$ cat src/rtl/serial_link_pkg.sv
// rtl/serial_link_pkg.sv - shared types and constants for the serial-link PHY
// Holds the beat type (two DDR halves per lane), the divider width default
// and the transmitter FSM state encoding.
package serial_link_pkg;

    localparam int unsigned NumLanesDefault    = 8;
    localparam int unsigned ClkDivWidthDefault = 10;
    // One beat carries two bits per lane: lower half first, then upper half.
    localparam int unsigned PhyDataWidth       = 2 * NumLanesDefault;

    typedef logic [PhyDataWidth-1:0] phy_data_t;

    typedef enum logic {
        PhyTxIdle,
        PhyTxSend
    } phy_tx_state_e;

endpackage

$ cat src/rtl/serial_link_ddr_clk_gen.sv
// rtl/serial_link_ddr_clk_gen.sv - bit-period counter and forwarded-clock generator
// Ports:
//   clk_i, rst_i            system clock, async active-high reset
//   load_i                  a beat is accepted this cycle: restart period, latch cfg
//   send_d_i                transmitter will be in SEND next cycle
//   cfg_clk_div_i           requested cycles per beat (rounded down to even, min 2)
//   cfg_clk_shift_start_i   counter value where the forwarded clock rises
//   cfg_clk_shift_end_i     counter value where the forwarded clock falls
//   eop_o                   current cycle is the last of the beat period
//   lo_half_d_o             next cycle is in the lower-half window of the beat
//   ddr_rcv_clk_o           registered forwarded clock
module serial_link_ddr_clk_gen
    import serial_link_pkg::*;
#(
    parameter int unsigned ClkDivWidth = ClkDivWidthDefault
) (
    input  logic                   clk_i,
    input  logic                   rst_i,
    input  logic                   load_i,
    input  logic                   send_d_i,
    input  logic [ClkDivWidth-1:0] cfg_clk_div_i,
    input  logic [ClkDivWidth-1:0] cfg_clk_shift_start_i,
    input  logic [ClkDivWidth-1:0] cfg_clk_shift_end_i,
    output logic                   eop_o,
    output logic                   lo_half_d_o,
    output logic                   ddr_rcv_clk_o
);

    localparam logic [ClkDivWidth-1:0] DivMin = ClkDivWidth'(2);
    localparam logic [ClkDivWidth-1:0] One    = ClkDivWidth'(1);

    logic [ClkDivWidth-1:0] cnt_q, cnt_d;
    logic [ClkDivWidth-1:0] div_q, div_d;
    logic [ClkDivWidth-1:0] start_q, start_d;
    logic [ClkDivWidth-1:0] end_q, end_d;
    logic                   fclk_q, fclk_d;
    logic [ClkDivWidth-1:0] div_even;
    logic [ClkDivWidth-1:0] div_eff;

    assign eop_o         = (cnt_q == div_q - One);
    assign ddr_rcv_clk_o = fclk_q;

    always_comb begin
        div_even = {cfg_clk_div_i[ClkDivWidth-1:1], 1'b0};
        div_eff  = (div_even < DivMin) ? DivMin : div_even;
        cnt_d    = cnt_q;
        div_d    = div_q;
        start_d  = start_q;
        end_d    = end_q;
        if (load_i) begin
            cnt_d   = '0;
            div_d   = div_eff;
            start_d = cfg_clk_shift_start_i;
            end_d   = cfg_clk_shift_end_i;
        end else if (send_d_i) begin
            cnt_d = cnt_q + One;
        end else begin
            cnt_d = '0;
        end
        // cnt never reaches div, so shift values at or beyond div clip naturally.
        fclk_d      = send_d_i && (cnt_d >= start_d) && (cnt_d < end_d);
        lo_half_d_o = (cnt_d < (div_d >> 1));
    end

    always_ff @(posedge clk_i or posedge rst_i) begin
        if (rst_i) begin
            cnt_q   <= '0;
            div_q   <= DivMin;
            start_q <= '0;
            end_q   <= '0;
            fclk_q  <= 1'b0;
        end else begin
            cnt_q   <= cnt_d;
            div_q   <= div_d;
            start_q <= start_d;
            end_q   <= end_d;
            fclk_q  <= fclk_d;
        end
    end

endmodule

$ cat src/rtl/serial_link_ddr_chan_tx.sv
// rtl/serial_link_ddr_chan_tx.sv - DDR physical-layer transmitter for one serial-link channel
// Ports:
//   clk_i, rst_i            system clock, async active-high reset
//   data_in_i/_valid_i      beat from the data link layer (2*NumLanes bits)
//   data_in_ready_o         beat accepted this cycle when valid is high
//   cfg_tx_en_i             allows new beats to be accepted
//   cfg_clk_div_i           cycles per beat
//   cfg_clk_shift_start_i   forwarded-clock rising-edge counter value
//   cfg_clk_shift_end_i     forwarded-clock falling-edge counter value
//   ddr_o                   lane data: lower half of beat, then upper half
//   ddr_rcv_clk_o           forwarded clock
//   busy_o                  high while a beat is on the wires
module serial_link_ddr_chan_tx
    import serial_link_pkg::*;
#(
    parameter int unsigned NumLanes    = NumLanesDefault,
    parameter int unsigned ClkDivWidth = ClkDivWidthDefault
) (
    input  logic                    clk_i,
    input  logic                    rst_i,
    input  logic [2*NumLanes-1:0]   data_in_i,
    input  logic                    data_in_valid_i,
    output logic                    data_in_ready_o,
    input  logic                    cfg_tx_en_i,
    input  logic [ClkDivWidth-1:0]  cfg_clk_div_i,
    input  logic [ClkDivWidth-1:0]  cfg_clk_shift_start_i,
    input  logic [ClkDivWidth-1:0]  cfg_clk_shift_end_i,
    output logic [NumLanes-1:0]     ddr_o,
    output logic                    ddr_rcv_clk_o,
    output logic                    busy_o
);

    phy_tx_state_e           state_q, state_d;
    logic [2*NumLanes-1:0]   data_q, data_d;
    logic [NumLanes-1:0]     ddr_q, ddr_d;
    logic                    busy_q, busy_d;
    // Holds ready low for the first cycle after reset release.
    logic                    rdy_en_q;
    logic                    eop;
    logic                    lo_half_d;
    logic                    accept;

    assign data_in_ready_o = rdy_en_q && cfg_tx_en_i && ((state_q == PhyTxIdle) || eop);
    assign accept          = data_in_valid_i && data_in_ready_o;
    assign ddr_o           = ddr_q;
    assign busy_o          = busy_q;

    serial_link_ddr_clk_gen #(
        .ClkDivWidth (ClkDivWidth)
    ) u_clk_gen (
        .clk_i                 (clk_i),
        .rst_i                 (rst_i),
        .load_i                (accept),
        .send_d_i              (state_d == PhyTxSend),
        .cfg_clk_div_i         (cfg_clk_div_i),
        .cfg_clk_shift_start_i (cfg_clk_shift_start_i),
        .cfg_clk_shift_end_i   (cfg_clk_shift_end_i),
        .eop_o                 (eop),
        .lo_half_d_o           (lo_half_d),
        .ddr_rcv_clk_o         (ddr_rcv_clk_o)
    );

    always_comb begin
        state_d = state_q;
        case (state_q)
            PhyTxIdle: if (accept) state_d = PhyTxSend;
            PhyTxSend: if (eop)    state_d = accept ? PhyTxSend : PhyTxIdle;
            default:               state_d = PhyTxIdle;
        endcase
        data_d = accept ? data_in_i : data_q;
        busy_d = (state_d == PhyTxSend);
        // Lane data is registered from next-state values so it lines up with cnt.
        if (state_d == PhyTxSend) begin
            ddr_d = lo_half_d ? data_d[NumLanes-1:0] : data_d[2*NumLanes-1:NumLanes];
        end else begin
            ddr_d = '0;
        end
    end

    always_ff @(posedge clk_i or posedge rst_i) begin
        if (rst_i) begin
            state_q  <= PhyTxIdle;
            data_q   <= '0;
            ddr_q    <= '0;
            busy_q   <= 1'b0;
            rdy_en_q <= 1'b0;
        end else begin
            state_q  <= state_d;
            data_q   <= data_d;
            ddr_q    <= ddr_d;
            busy_q   <= busy_d;
            rdy_en_q <= 1'b1;
        end
    end

    a_data_stable : assert property (@(posedge clk_i) disable iff (rst_i)
        (data_in_valid_i && !data_in_ready_o) |=> $stable(data_in_i));

    a_no_ready_in_reset : assert property (@(posedge clk_i)
        rst_i |-> !data_in_ready_o);

endmodule

$ cat config.mk
export PLATFORM = ihp-sg13g2
export DESIGN_NAME = serial_link_ddr_chan_tx
export DESIGN_NICKNAME = d
export VERILOG_FILES = /design/src/rtl/serial_link_pkg.sv /design/src/rtl/serial_link_ddr_clk_gen.sv /design/src/rtl/serial_link_ddr_chan_tx.sv
export SDC_FILE = /design/constraint.sdc
export NUM_CORES = 1
export LEC_CHECK = 0
export BUFFER_PORTS_ARGS = -buffer_cell sg13g2_buf_2
export CAP_MARGIN = 20
export CORE_MARGIN = 30
export CORE_UTILIZATION = 48
export CTS_CLUSTER_DIAMETER = 40
export DETAILED_ROUTE_END_ITERATION = 6
export PLACE_DENSITY = 0.66
export RECOVER_POWER = 25
export REMOVE_ABC_BUFFERS = 1
export SYNTH_ARGS = -nofsm -noshare
export SYNTH_HDL_FRONTEND = slang
export SYNTH_SLANG_ARGS = --single-unit
$ cat constraint.sdc
create_clock -name clk_i -period 5.7 [get_ports clk_i]
set_input_delay 1.14 -clock clk_i [delete_from_list [all_inputs] [get_ports clk_i]]
set_output_delay 1.14 -clock clk_i [all_outputs]
set_load 0.02 [all_outputs]
==> results of run 1 <==
## registers in the layout, indices dropped and copies added, names as in the netlist
name / cells
u_clk_gen.end_q: 10
u_clk_gen.ddr_rcv_clk_o: 1
u_clk_gen.div_q: 9
state_q: 1
data_q: 16
u_clk_gen.start_q: 10
ddr_o: 8
u_clk_gen.cnt_q: 10
rdy_en_q: 1
## stage by stage
step	cell area (um2)	std cells	hold WS, ps	utilization [%]	total power [W]
2_1_floorplan	6610	389	280	-	0.000628
3_3_place_gp	7360	477	295	52.5	0.000643
3_5_place_dp	7360	477	301	52.5	0.000643
4_1_cts	7830	508	311	55.9	0.00100
5_1_grt	7830	508	328	55.9	0.00103
6_report	7830	508	312	55.9	0.000998
## path summary, 6_finish.rpt
check,start,endpoint,depth (start not counted)
min reg2reg,u_clk_gen.end_q[3]$_DFF_PP0_,u_clk_gen.end_q[3]$_DFF_PP0_,2
min,u_clk_gen.end_q[3]$_DFF_PP0_,u_clk_gen.end_q[3]$_DFF_PP0_,2
min in group asynchronous,rst_i,u_clk_gen.end_q[3]$_DFF_PP0_,2
max reg2reg,u_clk_gen.div_q[5]$_DFF_PP0_,ddr_o[4]$_DFF_PP0_,14
max,u_clk_gen.div_q[5]$_DFF_PP0_,data_in_ready_o,8
max in group asynchronous,rst_i,data_q[5]$_DFF_PP0_,6
## logic make-up (layout without fill, tap and decap cells)
logic type / after synthesis / count (layout) / synth area share, %
other: 1 / 1 / 0.105
flip-flops: 66 / 66 / 46.7
AO/OA/AOI/OAI: 99 / 99 / 15.2
multiplexers: 34 / 34 / 8.95
XOR/XNOR: 18 / 18 / 3.78
AND/OR/NAND/NOR: 138 / 138 / 18.2
buffers and inverters: 58 / 152 / 7.03
## cells in the mapped netlist (all sizes together) (4+ instances only)
| library cell | n |
|---|---|
| nand3 | 7 |
| and2 | 19 |
| dfrbpq | 66 |
| nand2 | 23 |
| nor2 | 23 |
| or2 | 14 |
| inv | 33 |
| buf | 25 |
| xnor2 | 10 |
| a22oi | 9 |
| mux2 | 34 |
| a21o | 4 |
| nor4 | 10 |
| nand2b | 20 |
| xor2 | 8 |
| nor3 | 7 |
| and3 | 4 |
| o21ai | 35 |
| a221oi | 13 |
| a21oi | 38 |
## worst min-delay path, delay by kind of cell (launching register included)
family | cells | cell delay (ps)
AO/OA/AOI/OAI | 1 | 60
flip-flops | 1 | 170
buffers and inverters | 1 | 50
## metal layers
layer,track usage [%],vias up
Metal5,0,-
Metal4,0,0
Metal3,9.55,62
Metal2,15.0,1444
Metal1,-,1652
## layout make-up
| class | count | area (um2) |
|---|---|---|
| Fill cell | 785 | 6180 |
| Sequential cell | 66 | 3230 |
| Multi-Input combinational cell | 289 | 3190 |
| Timing Repair Buffer | 88 | 746 |
| Clock buffer | 17 | 392 |
| Inverter | 33 | 181 |
| Clock inverter | 14 | 76.2 |
| Tie cell | 1 | 7.26 |
## power by group through the flow
stage,Sequential (W),Clock (W),Combinational (W)
after global placement,0.000621,0,0.0000214
after floorplan,0.000622,0,0.00000570
after global routing,0.000615,0.000387,0.0000240
after detailed placement,0.000621,0,0.0000219
final,0.000615,0.000361,0.0000219
after CTS,0.000615,0.000366,0.0000220
==> results.json, run 1 <==
{
  "grt_pass1_vias": 3295,
  "top_layer": "Metal4",
  "yosysSeqAreaShare_pct": 46.7,
  "worstPathCellList": "or3_1 -> nor4_1 -> mux2_1 -> or4_1 -> o21ai_1 -> nand3_1 -> inv_1 -> buf_2",
  "via_count": 3158,
  "layout.nets": 546,
  "crit_type": "flop to output pin",
  "drive_gt1_share_pct": 18.3,
  "grt_pass1_wl_mm": 22.2,
  "synth_cells": 414,
  "core_um2": 14000,
  "vias_per_cell": 6.22,
  "power.switching_w": 0.000154,
  "diodes": 0,
  "synthTopCellsByArea": "dfrbpq_1 47%, mux2_1 8.7%, o21ai_1 4.6%",
  "slowest_delay_ps": 400,
  "critPathBufInv": 2,
  "dr.pass1.iters": 4,
  "mostFrequentLayoutCells": "66 x dfrbpq_1, 59 x buf_2, 46 x inv_1",
  "synth.largest_area_cell": "dfrbpq_1",
  "r2r_setup_slack_ps": 2510,
  "gr-total-overflow": 0,
  "p_leak_nw": 428,
  "grt_setup_unrepaired": "no",
  "route.metal3.wl_mm": 6.52,
  "syn_to_final_growth_pct": 13.1,
  "fp.dieArea_um2": 32400,
  "cts_root_buf": "buf_4",
  "drtIter0Drc": 171,
  "place_ws_ps": 2260,
  "cts_tree": "done",
  "fin_skew_ps": 4.27,
  "start_util_pct": 49.4,
  "combPwrFrac_pct": 2.2,
  "hold_viol": 0,
  "layout_commonest_cell": "dfrbpq_1",
  "final-max-slew-violation-count": 0,
  "wirelength_mm": 14.3,
  "switching_share_pct": 15.4,
  "worst_slew_pin_slew_ps": 460,
  "p_seq_share_pct": 61.6,
  "die_y_um": 180,
  "fmax_ghz": 0.305,
  "clock_latency_ps": 330,
  "cp_max_fo": 7,
  "cp-end-kind": "output pin",
  "finalCritPeriodShare_pct": 57.6,
  "clkPwrFrac_pct": 36.2,
  "metal4_length_um": 351,
  "rows": 31,
  "io_pins": 61,
  "die_x_um": 180,
  "ctsResizeCount": 0,
  "worst_hold_path_type": "flop to flop",
  "drtAntennaViolNets": 0,
  "yosysUniqueCellTypes": 38,
  "clkSinkCount": 66,
  "synth-seq-cells": 66,
  "dp_hpwl_mm": 11.2,
  "numCtsBuffers": 17,
  "portBuffers": 59,
  "power.density_nw_per_um2": 128,
  "relSlewSlack_pct": 81.6,
  "cts_setup_buffers": 0,
  "htreeDepth": 4,
  "wire_per_inst_um": 28.2,
  "drv_fanout": 1,
  "critPathTopFamily": "simple AND/OR/NAND/NOR gates",
  "setup_ws_ps": 2420,
  "grt_max_degree": 17,
  "ys_warn_count": 1,
  "hold_buffers": 0,
  "intPower_w": 0.000843,
  "grtUsageTotal_pct": 5.99,
  "fin_tns_setup_ps": 0,
  "gp_congestion": 0.509,
  "synth_top_cell_area_share_pct": 46.7,
  "cap_violations": 0,
  "start_kind": "flop",
  "period_needed_ps": 3280,
  "avgSynthCellArea_um2": 16.7,
  "crit_arrival_ps": 2140,
  "violations": "max-fanout violations",
  "wl_metal2_mm": 7.46,
  "outcome": "finished, violations left",
  "cp_slowest_cell": "o21ai_1",
  "clk_pin_slew_ps": 30,
  "crit_required_ps": 4560,
  "setup_violations": 0,
  "remaining_drc_errors": 0,
  "cts_buffer_depth": 2,
  "synthFlopType": "dfrbpq_1",
  "antenna_found_initial": 0,
  "vdd_drop_max_mv": 1.94,
  "syn_area_um2": 6920,
  "taps": 0
}
(Power assumes the default switching activity.)
==> run 2: changes to the inputs <==
- ABC_AREA: not set -> 1
- PLACE_DENSITY: 0.66 -> 0.69
- clock period: 5.7 -> 2.9 ns (I/O delays scaled with it)
==> run 2 against run 1 <==
Effect of this change: the run still ends with max-fanout violations unresolved; synthesized cell count grew 9.2%; sequential share of layout area grew 1.6 points; via count shrank 3.8%; synthesized area shrank 6.2%; die area shrank 4.1%; critical path depth grew 19; clock power grew 93%; combinational power grew to 35 times the previous value; design area shrank 3.7%; routed wire length shrank 13%; critical path type is now flop to flop; largest power group unchanged.
==> results.json, run 2 <==
{
  "outcome": "finished, violations left",
  "violations": "max-fanout violations",
  "fmax_ghz": 0.385,
  "crit_type": "flop to flop",
  "avgSynthCellArea_um2": 14.4,
  "whs_ps": 319,
  "grtUsageTotal_pct": 5.58,
  "critPathBufInv": 4,
  "diodes": 0,
  "start_kind": "flop",
  "clkSinkCount": 66,
  "cp_slowest_cell": "dfrbpq_2",
  "wire_per_inst_um": 22.2,
  "rows": 30,
  "start_util_pct": 49.5,
  "slowest_delay_ps": 250,
  "die_y_um": 176,
  "dp_hpwl_mm": 10.2,
  "relSlewSlack_pct": 84.5,
  "power.density_nw_per_um2": 423,
  "numCtsBuffers": 17,
  "layout.nets": 602,
  "cp_max_fo": 8,
  "cp.depth": 27,
  "gp_congestion": 0.519,
  "synth_top_cell_area_share_pct": 49.8,
  "cts_buffer_depth": 2,
  "fp.dieArea_um2": 31100,
  "crit_arrival_ps": 2810,
  "switching_share_pct": 25.3,
  "cts_root_buf": "buf_4",
  "htreeDepth": 4,
  "final_area_um2": 7530,
  "period_needed_ps": 2600,
  "drive_gt1_share_pct": 17.4,
  "regMostFlops": "data_q",
  "yosysUniqueCellTypes": 29,
  "mostFrequentLayoutCells": "91 x inv_1, 90 x nand2_1, 65 x dfrbpq_1",
  "layout_commonest_cell": "inv_1",
  "clock_latency_ps": 330,
  "dp.cells": 531,
  "intPower_w": 0.00238,
  "worst_slew_pin_slew_ps": 389,
  "utilization_pct": 57.4,
  "drtIter0Drc": 119,
  "cts_tree": "done",
  "metal4_length_um": 280,
  "p_leak_nw": 385,
  "syn_area_um2": 6490,
  "dpl_cell_area_um2": 7050,
  "vias_per_cell": 5.39,
  "synthFlopType": "dfrbpq_1",
  "setup_violations": 0,
  "wl_metal2_mm": 6.86,
  "crit_required_ps": 3110,
  "largest_reg_flops": 16,
  "portBuffers": 59,
  "r2r_setup_slack_ps": 300,
  "route.metal3.wl_mm": 5.40,
  "synth_cells": 452,
  "io_pins": 61,
  "p_seq_share_pct": 54.3,
  "final-max-slew-violation-count": 0,
  "clkPwrFrac_pct": 21.9,
  "remaining_drc_errors": 0,
  "grt_setup_unrepaired": "no",
  "critPathTopFamily": "simple AND/OR/NAND/NOR gates",
  "wirelength_mm": 12.5,
  "clk_pin_slew_ps": 30,
  "power.switching_w": 0.000805,
  "worst_hold_path_type": "flop to flop",
  "synth-seq-cells": 66,
  "drtAntennaViolNets": 0,
  "hold_depth": 2,
  "die_x_um": 176,
  "crit_top_cell": "nand2_1",
  "syn_to_final_growth_pct": 16.1,
  "synth.most_common_cell": "nand2_1",
  "core_um2": 13100,
  "grt_max_degree": 17,
  "synthTopCellsByArea": "dfrbpq_1 50%, nand2_1 10%, inv_1 6.5%",
  "synthTopCellsByCount": "90 x nand2_1, 77 x inv_1, 66 x dfrbpq_1",
  "via_count": 3039,
  "fin_skew_ps": 2.32,
  "gr-total-overflow": 0,
  "stdcell_count": 564,
  "cp-end-kind": "flop",
  "yosysSeqAreaShare_pct": 49.8,
  "hold_buffers": 0,
  "ys_warn_count": 1,
  "grt_pass1_vias": 3142,
  "dr.pass1.iters": 4,
  "drv_fanout": 1,
  "antenna_found_initial": 0,
  "finalCritPeriodShare_pct": 89.5,
  "r2r_cells": 27,
  "taps": 0,
  "vdd_drop_max_mv": 7.27,
  "hold_viol": 0,
  "combPwrFrac_pct": 23.8,
  "grt_pass1_wl_mm": 19.5,
  "cap_violations": 0,
  "synth.largest_area_cell": "dfrbpq_1"
}
## run 2: final cells by class
class	count	area, um2
fillers	761	5580
flip-flops and latches	66	3240
multi-input cells	295	2600
repair buffers	93	791
inverters	78	430
clock buffers	17	392
clock inverters	14	76.2
tie cells	1	7.26
## run 2: through the flow
step	worst slack [ps]	total power [W]	setup TNS (ps)
global route	8.67	0.00335	0
finish	304	0.00318	0
floorplan	-1020	0.00227	-31180
CTS	153	0.00319	0
global placement	256	0.00246	0
detailed placement	171	0.00250	0
## run 2: logic make-up (layout without fill, tap and decap cells)
logic type | count (synthesis) | count (layout) | synth area share [%]
multiplexers | 3 | 3 | 0.839
other | 1 | 1 | 0.112
XOR/XNOR | 9 | 9 | 2.01
AND/OR/NAND/NOR | 225 | 225 | 28.7
buffers and inverters | 90 | 202 | 9.96
flip-flops | 66 | 66 | 49.8
AO/OA/AOI/OAI | 58 | 58 | 8.55
## run 2: power by group through the flow
stage	logic, W	registers (W)	clock network (W)
after CTS	0.000761	0.00173	0.000704
after detailed placement	0.000756	0.00174	0
after floorplan	0.000521	0.00175	0
after global placement	0.000733	0.00173	0
after global routing	0.000865	0.00175	0.000739
final	0.000759	0.00173	0.000697
## run 2: path summary, 6_finish.rpt
path / start / end
setup reg to reg: u_clk_gen.div_q[1]$_DFF_PP1_ / ddr_o[4]$_DFF_PP0_
setup / recovery: u_clk_gen.div_q[1]$_DFF_PP1_ / ddr_o[4]$_DFF_PP0_
min in group asynchronous: rst_i / u_clk_gen.end_q[8]$_DFF_PP0_
hold reg to reg: u_clk_gen.end_q[5]$_DFF_PP0_ / u_clk_gen.end_q[5]$_DFF_PP0_
hold / removal: u_clk_gen.end_q[5]$_DFF_PP0_ / u_clk_gen.end_q[5]$_DFF_PP0_
max in group asynchronous: rst_i / u_clk_gen.div_q[8]$_DFF_PP0_
## run 2: worst min-delay path, stage by stage (launching register included)
cell	delay, ps
dfrbpq_1	170
inv_1	40
a21oi_1	70
## run 2: routing by layer
metal,part of all wire (%),GRT usage (%)
Metal3,43,8.47
Metal5,0,0
Metal4,2.2,0
Metal2,55,14.5
## run 2: timing repair
action / in CTS / in global routing
resized for setup: 0 / 2
setup buffers: 0 / 2
setup endpoints to repair: 0 / 9
==> run 3: changes to the inputs <==
- ABC_AREA: 1 -> not set
- PLACE_DENSITY: 0.69 -> not set
- PLACE_DENSITY_LB_ADDON: not set -> 0.12
==> run 3 against run 2 <==
Effect of this change: maximum frequency decreased by 3.3%; critical path depth decreased by 18; routed wire length up 13%; design area rose by 4.2%; clock-buffer cell count unchanged; power shrank 39%; non-clock buffer count decreased by 2; the flow still finishes with violations (max-fanout violations).
==> results.json, run 3 (synthesis gave the netlist of run 1 again) <==
{
  "numCtsBuffers": 17,
  "drive_gt1_share_pct": 18.8,
  "cts_buffer_depth": 2,
  "cp_slowest_cell": "o21ai_1",
  "place_ws_ps": 236,
  "cts_setup_buffers": 0,
  "wire_per_inst_um": 27.6,
  "worst_slew_pin_slew_ps": 388,
  "clock_latency_ps": 330,
  "cp.depth": 9,
  "grt_busiest_layer": "Metal2",
  "hold_buffers": 0,
  "use_metal3_pct": 9.82,
  "remaining_drc_errors": 0,
  "setup_violations": 0,
  "crit_required_ps": 2320,
  "grtUsageTotal_pct": 5.85,
  "layout.nets": 549,
  "worstPathCellList": "or3_1 -> nor4_1 -> mux2_1 -> or4_1 -> o21ai_1 -> buf_1 -> nand3_1 -> inv_1 -> buf_2",
  "htreeDepth": 4,
  "drtAntennaViolNets": 0,
  "fin_tns_setup_ps": 0,
  "grt_setup_unrepaired": "no",
  "dp_hpwl_mm": 11.1,
  "vdd_drop_max_mv": 3.48,
  "power.density_nw_per_um2": 249,
  "dr.pass1.iters": 4,
  "utilization_pct": 56.1,
  "io_pins": 61,
  "ctsResizeCount": 0,
  "relSlewSlack_pct": 84.5,
  "rows": 31,
  "worst_hold_path_type": "flop to flop",
  "r2r_cells": 14,
  "reg2reg_from": "u_clk_gen.div_q[5]$_DFF_PP0_",
  "grt_pass1_wl_mm": 22.0,
  "diodes": 0,
  "final.fill_count": 785,
  "final-max-slew-violation-count": 0,
  "final_area_um2": 7850,
  "gp_congestion": 0.502,
  "clk_pin_slew_ps": 30,
  "drtIter0Drc": 144,
  "dpl_cell_area_um2": 7380,
  "setup_ws_ps": 216,
  "fin_skew_ps": 7.53,
  "grt_util_metal2_pct": 13.8,
  "cts_tree": "done",
  "via_count": 3187,
  "vias_per_cell": 6.24,
  "wirelength_mm": 14.1,
  "worstReg2RegEnd": "u_clk_gen.ddr_rcv_clk_o$_DFF_PP0_",
  "grt_pass1_vias": 3356,
  "outcome": "finished, violations left",
  "cp_max_fo": 6,
  "die_y_um": 180,
  "violations": "max-fanout violations",
  "drv_fanout": 1,
  "period_needed_ps": 2680,
  "syn_to_final_growth_pct": 13.5,
  "cts_root_buf": "buf_4",
  "taps": 0,
  "critPathBufInv": 3,
  "crit_arrival_ps": 2100,
  "grt_max_degree": 17,
  "portBuffers": 59,
  "regMostFlops": "data_q",
  "clkSinkCount": 66,
  "hold_viol": 0,
  "start_util_pct": 49.4,
  "fp.dieArea_um2": 32400,
  "layout_commonest_cell": "dfrbpq_1",
  "slowest_delay_ps": 280,
  "cap_violations": 0,
  "r2r_setup_slack_ps": 260,
  "finalPower_w": 0.00196,
  "grt_use_metal4_pct": 0.188,
  "crit_type": "flop to output pin",
  "fmax_ghz": 0.373,
  "critPathTopFamily": "simple AND/OR/NAND/NOR gates",
  "antenna_found_initial": 0,
  "largest_reg_flops": 16,
  "core_um2": 14000,
  "crit_path_end": "data_in_ready_o",
  "gr-total-overflow": 0,
  "die_x_um": 180,
  "crit_start": "u_clk_gen.div_q[5]$_DFF_PP0_",
  "start_kind": "flop",
  "cp-end-kind": "output pin",
  "mostFrequentLayoutCells": "66 x dfrbpq_1, 62 x buf_2, 46 x inv_1",
  "p_leak_nw": 425,
  "finalCritPeriodShare_pct": 92.6
}
-- run 3: changes by cell type in the layout (fill, tap and decap cells not counted), sizes merged, moves of 18 or more --
cell | previous run | this run
nand2 | 97 | 23
and2 | 1 | 19
mux2 | 3 | 34
a21oi | 16 | 38
nor2 | 49 | 23
inv | 92 | 47
-- run 3: routing by layer --
layer / part of all wire [%] / routed length (um)
Metal5: 0.092 / 13
Metal4: 2.4 / 344
Metal3: 46 / 6560
Metal2: 51 / 7200
-- run 3: worst min path at each step --
stage	end	slack, ps	startpoint	cells after the start
6_report	u_clk_gen.end_q[3]$_DFF_PP0_	300	u_clk_gen.end_q[3]$_DFF_PP0_	2
5_1_grt	u_clk_gen.end_q[3]$_DFF_PP0_	330	u_clk_gen.end_q[3]$_DFF_PP0_	2
4_1_cts	u_clk_gen.end_q[3]$_DFF_PP0_	310	u_clk_gen.end_q[3]$_DFF_PP0_	2
3_5_place_dp	u_clk_gen.end_q[3]$_DFF_PP0_	300	u_clk_gen.end_q[3]$_DFF_PP0_	2
3_3_place_gp	u_clk_gen.end_q[3]$_DFF_PP0_	300	u_clk_gen.end_q[3]$_DFF_PP0_	2
2_1_floorplan	u_clk_gen.end_q[3]$_DFF_PP0_	280	u_clk_gen.end_q[3]$_DFF_PP0_	2
-- run 3: metrics by stage --
stage,std cells,hold WS [ps]
3_3_place_gp,480,296
2_1_floorplan,389,280
6_report,511,304
3_5_place_dp,480,298
5_1_grt,511,328
4_1_cts,511,308
-- run 3: layout make-up --
type	count	area, um2	share of cell area [%]
timing repair buffer	91	773	9.84
sequential	66	3230	41.2
tie	1	7.26	0.0924
inverter	33	181	2.31
clock buffer	17	392	4.99
multi-input combinational	289	3190	40.6
clock inverter	14	76.2	0.970
-- run 3: power breakdown --
group          internal [W]  switching [W]  total (W)
clock              0.000430       0.000275   0.000705
sequential          0.00121    0.000000211    0.00121
combinational     0.0000193      0.0000225  0.0000419
total               0.00166       0.000298    0.00196
-- run 3: worst min-delay path, stage by stage, from the launching register on --
cell,delay (ps)
dfrbpq_1,170
inv_1,40
o21ai_1,60
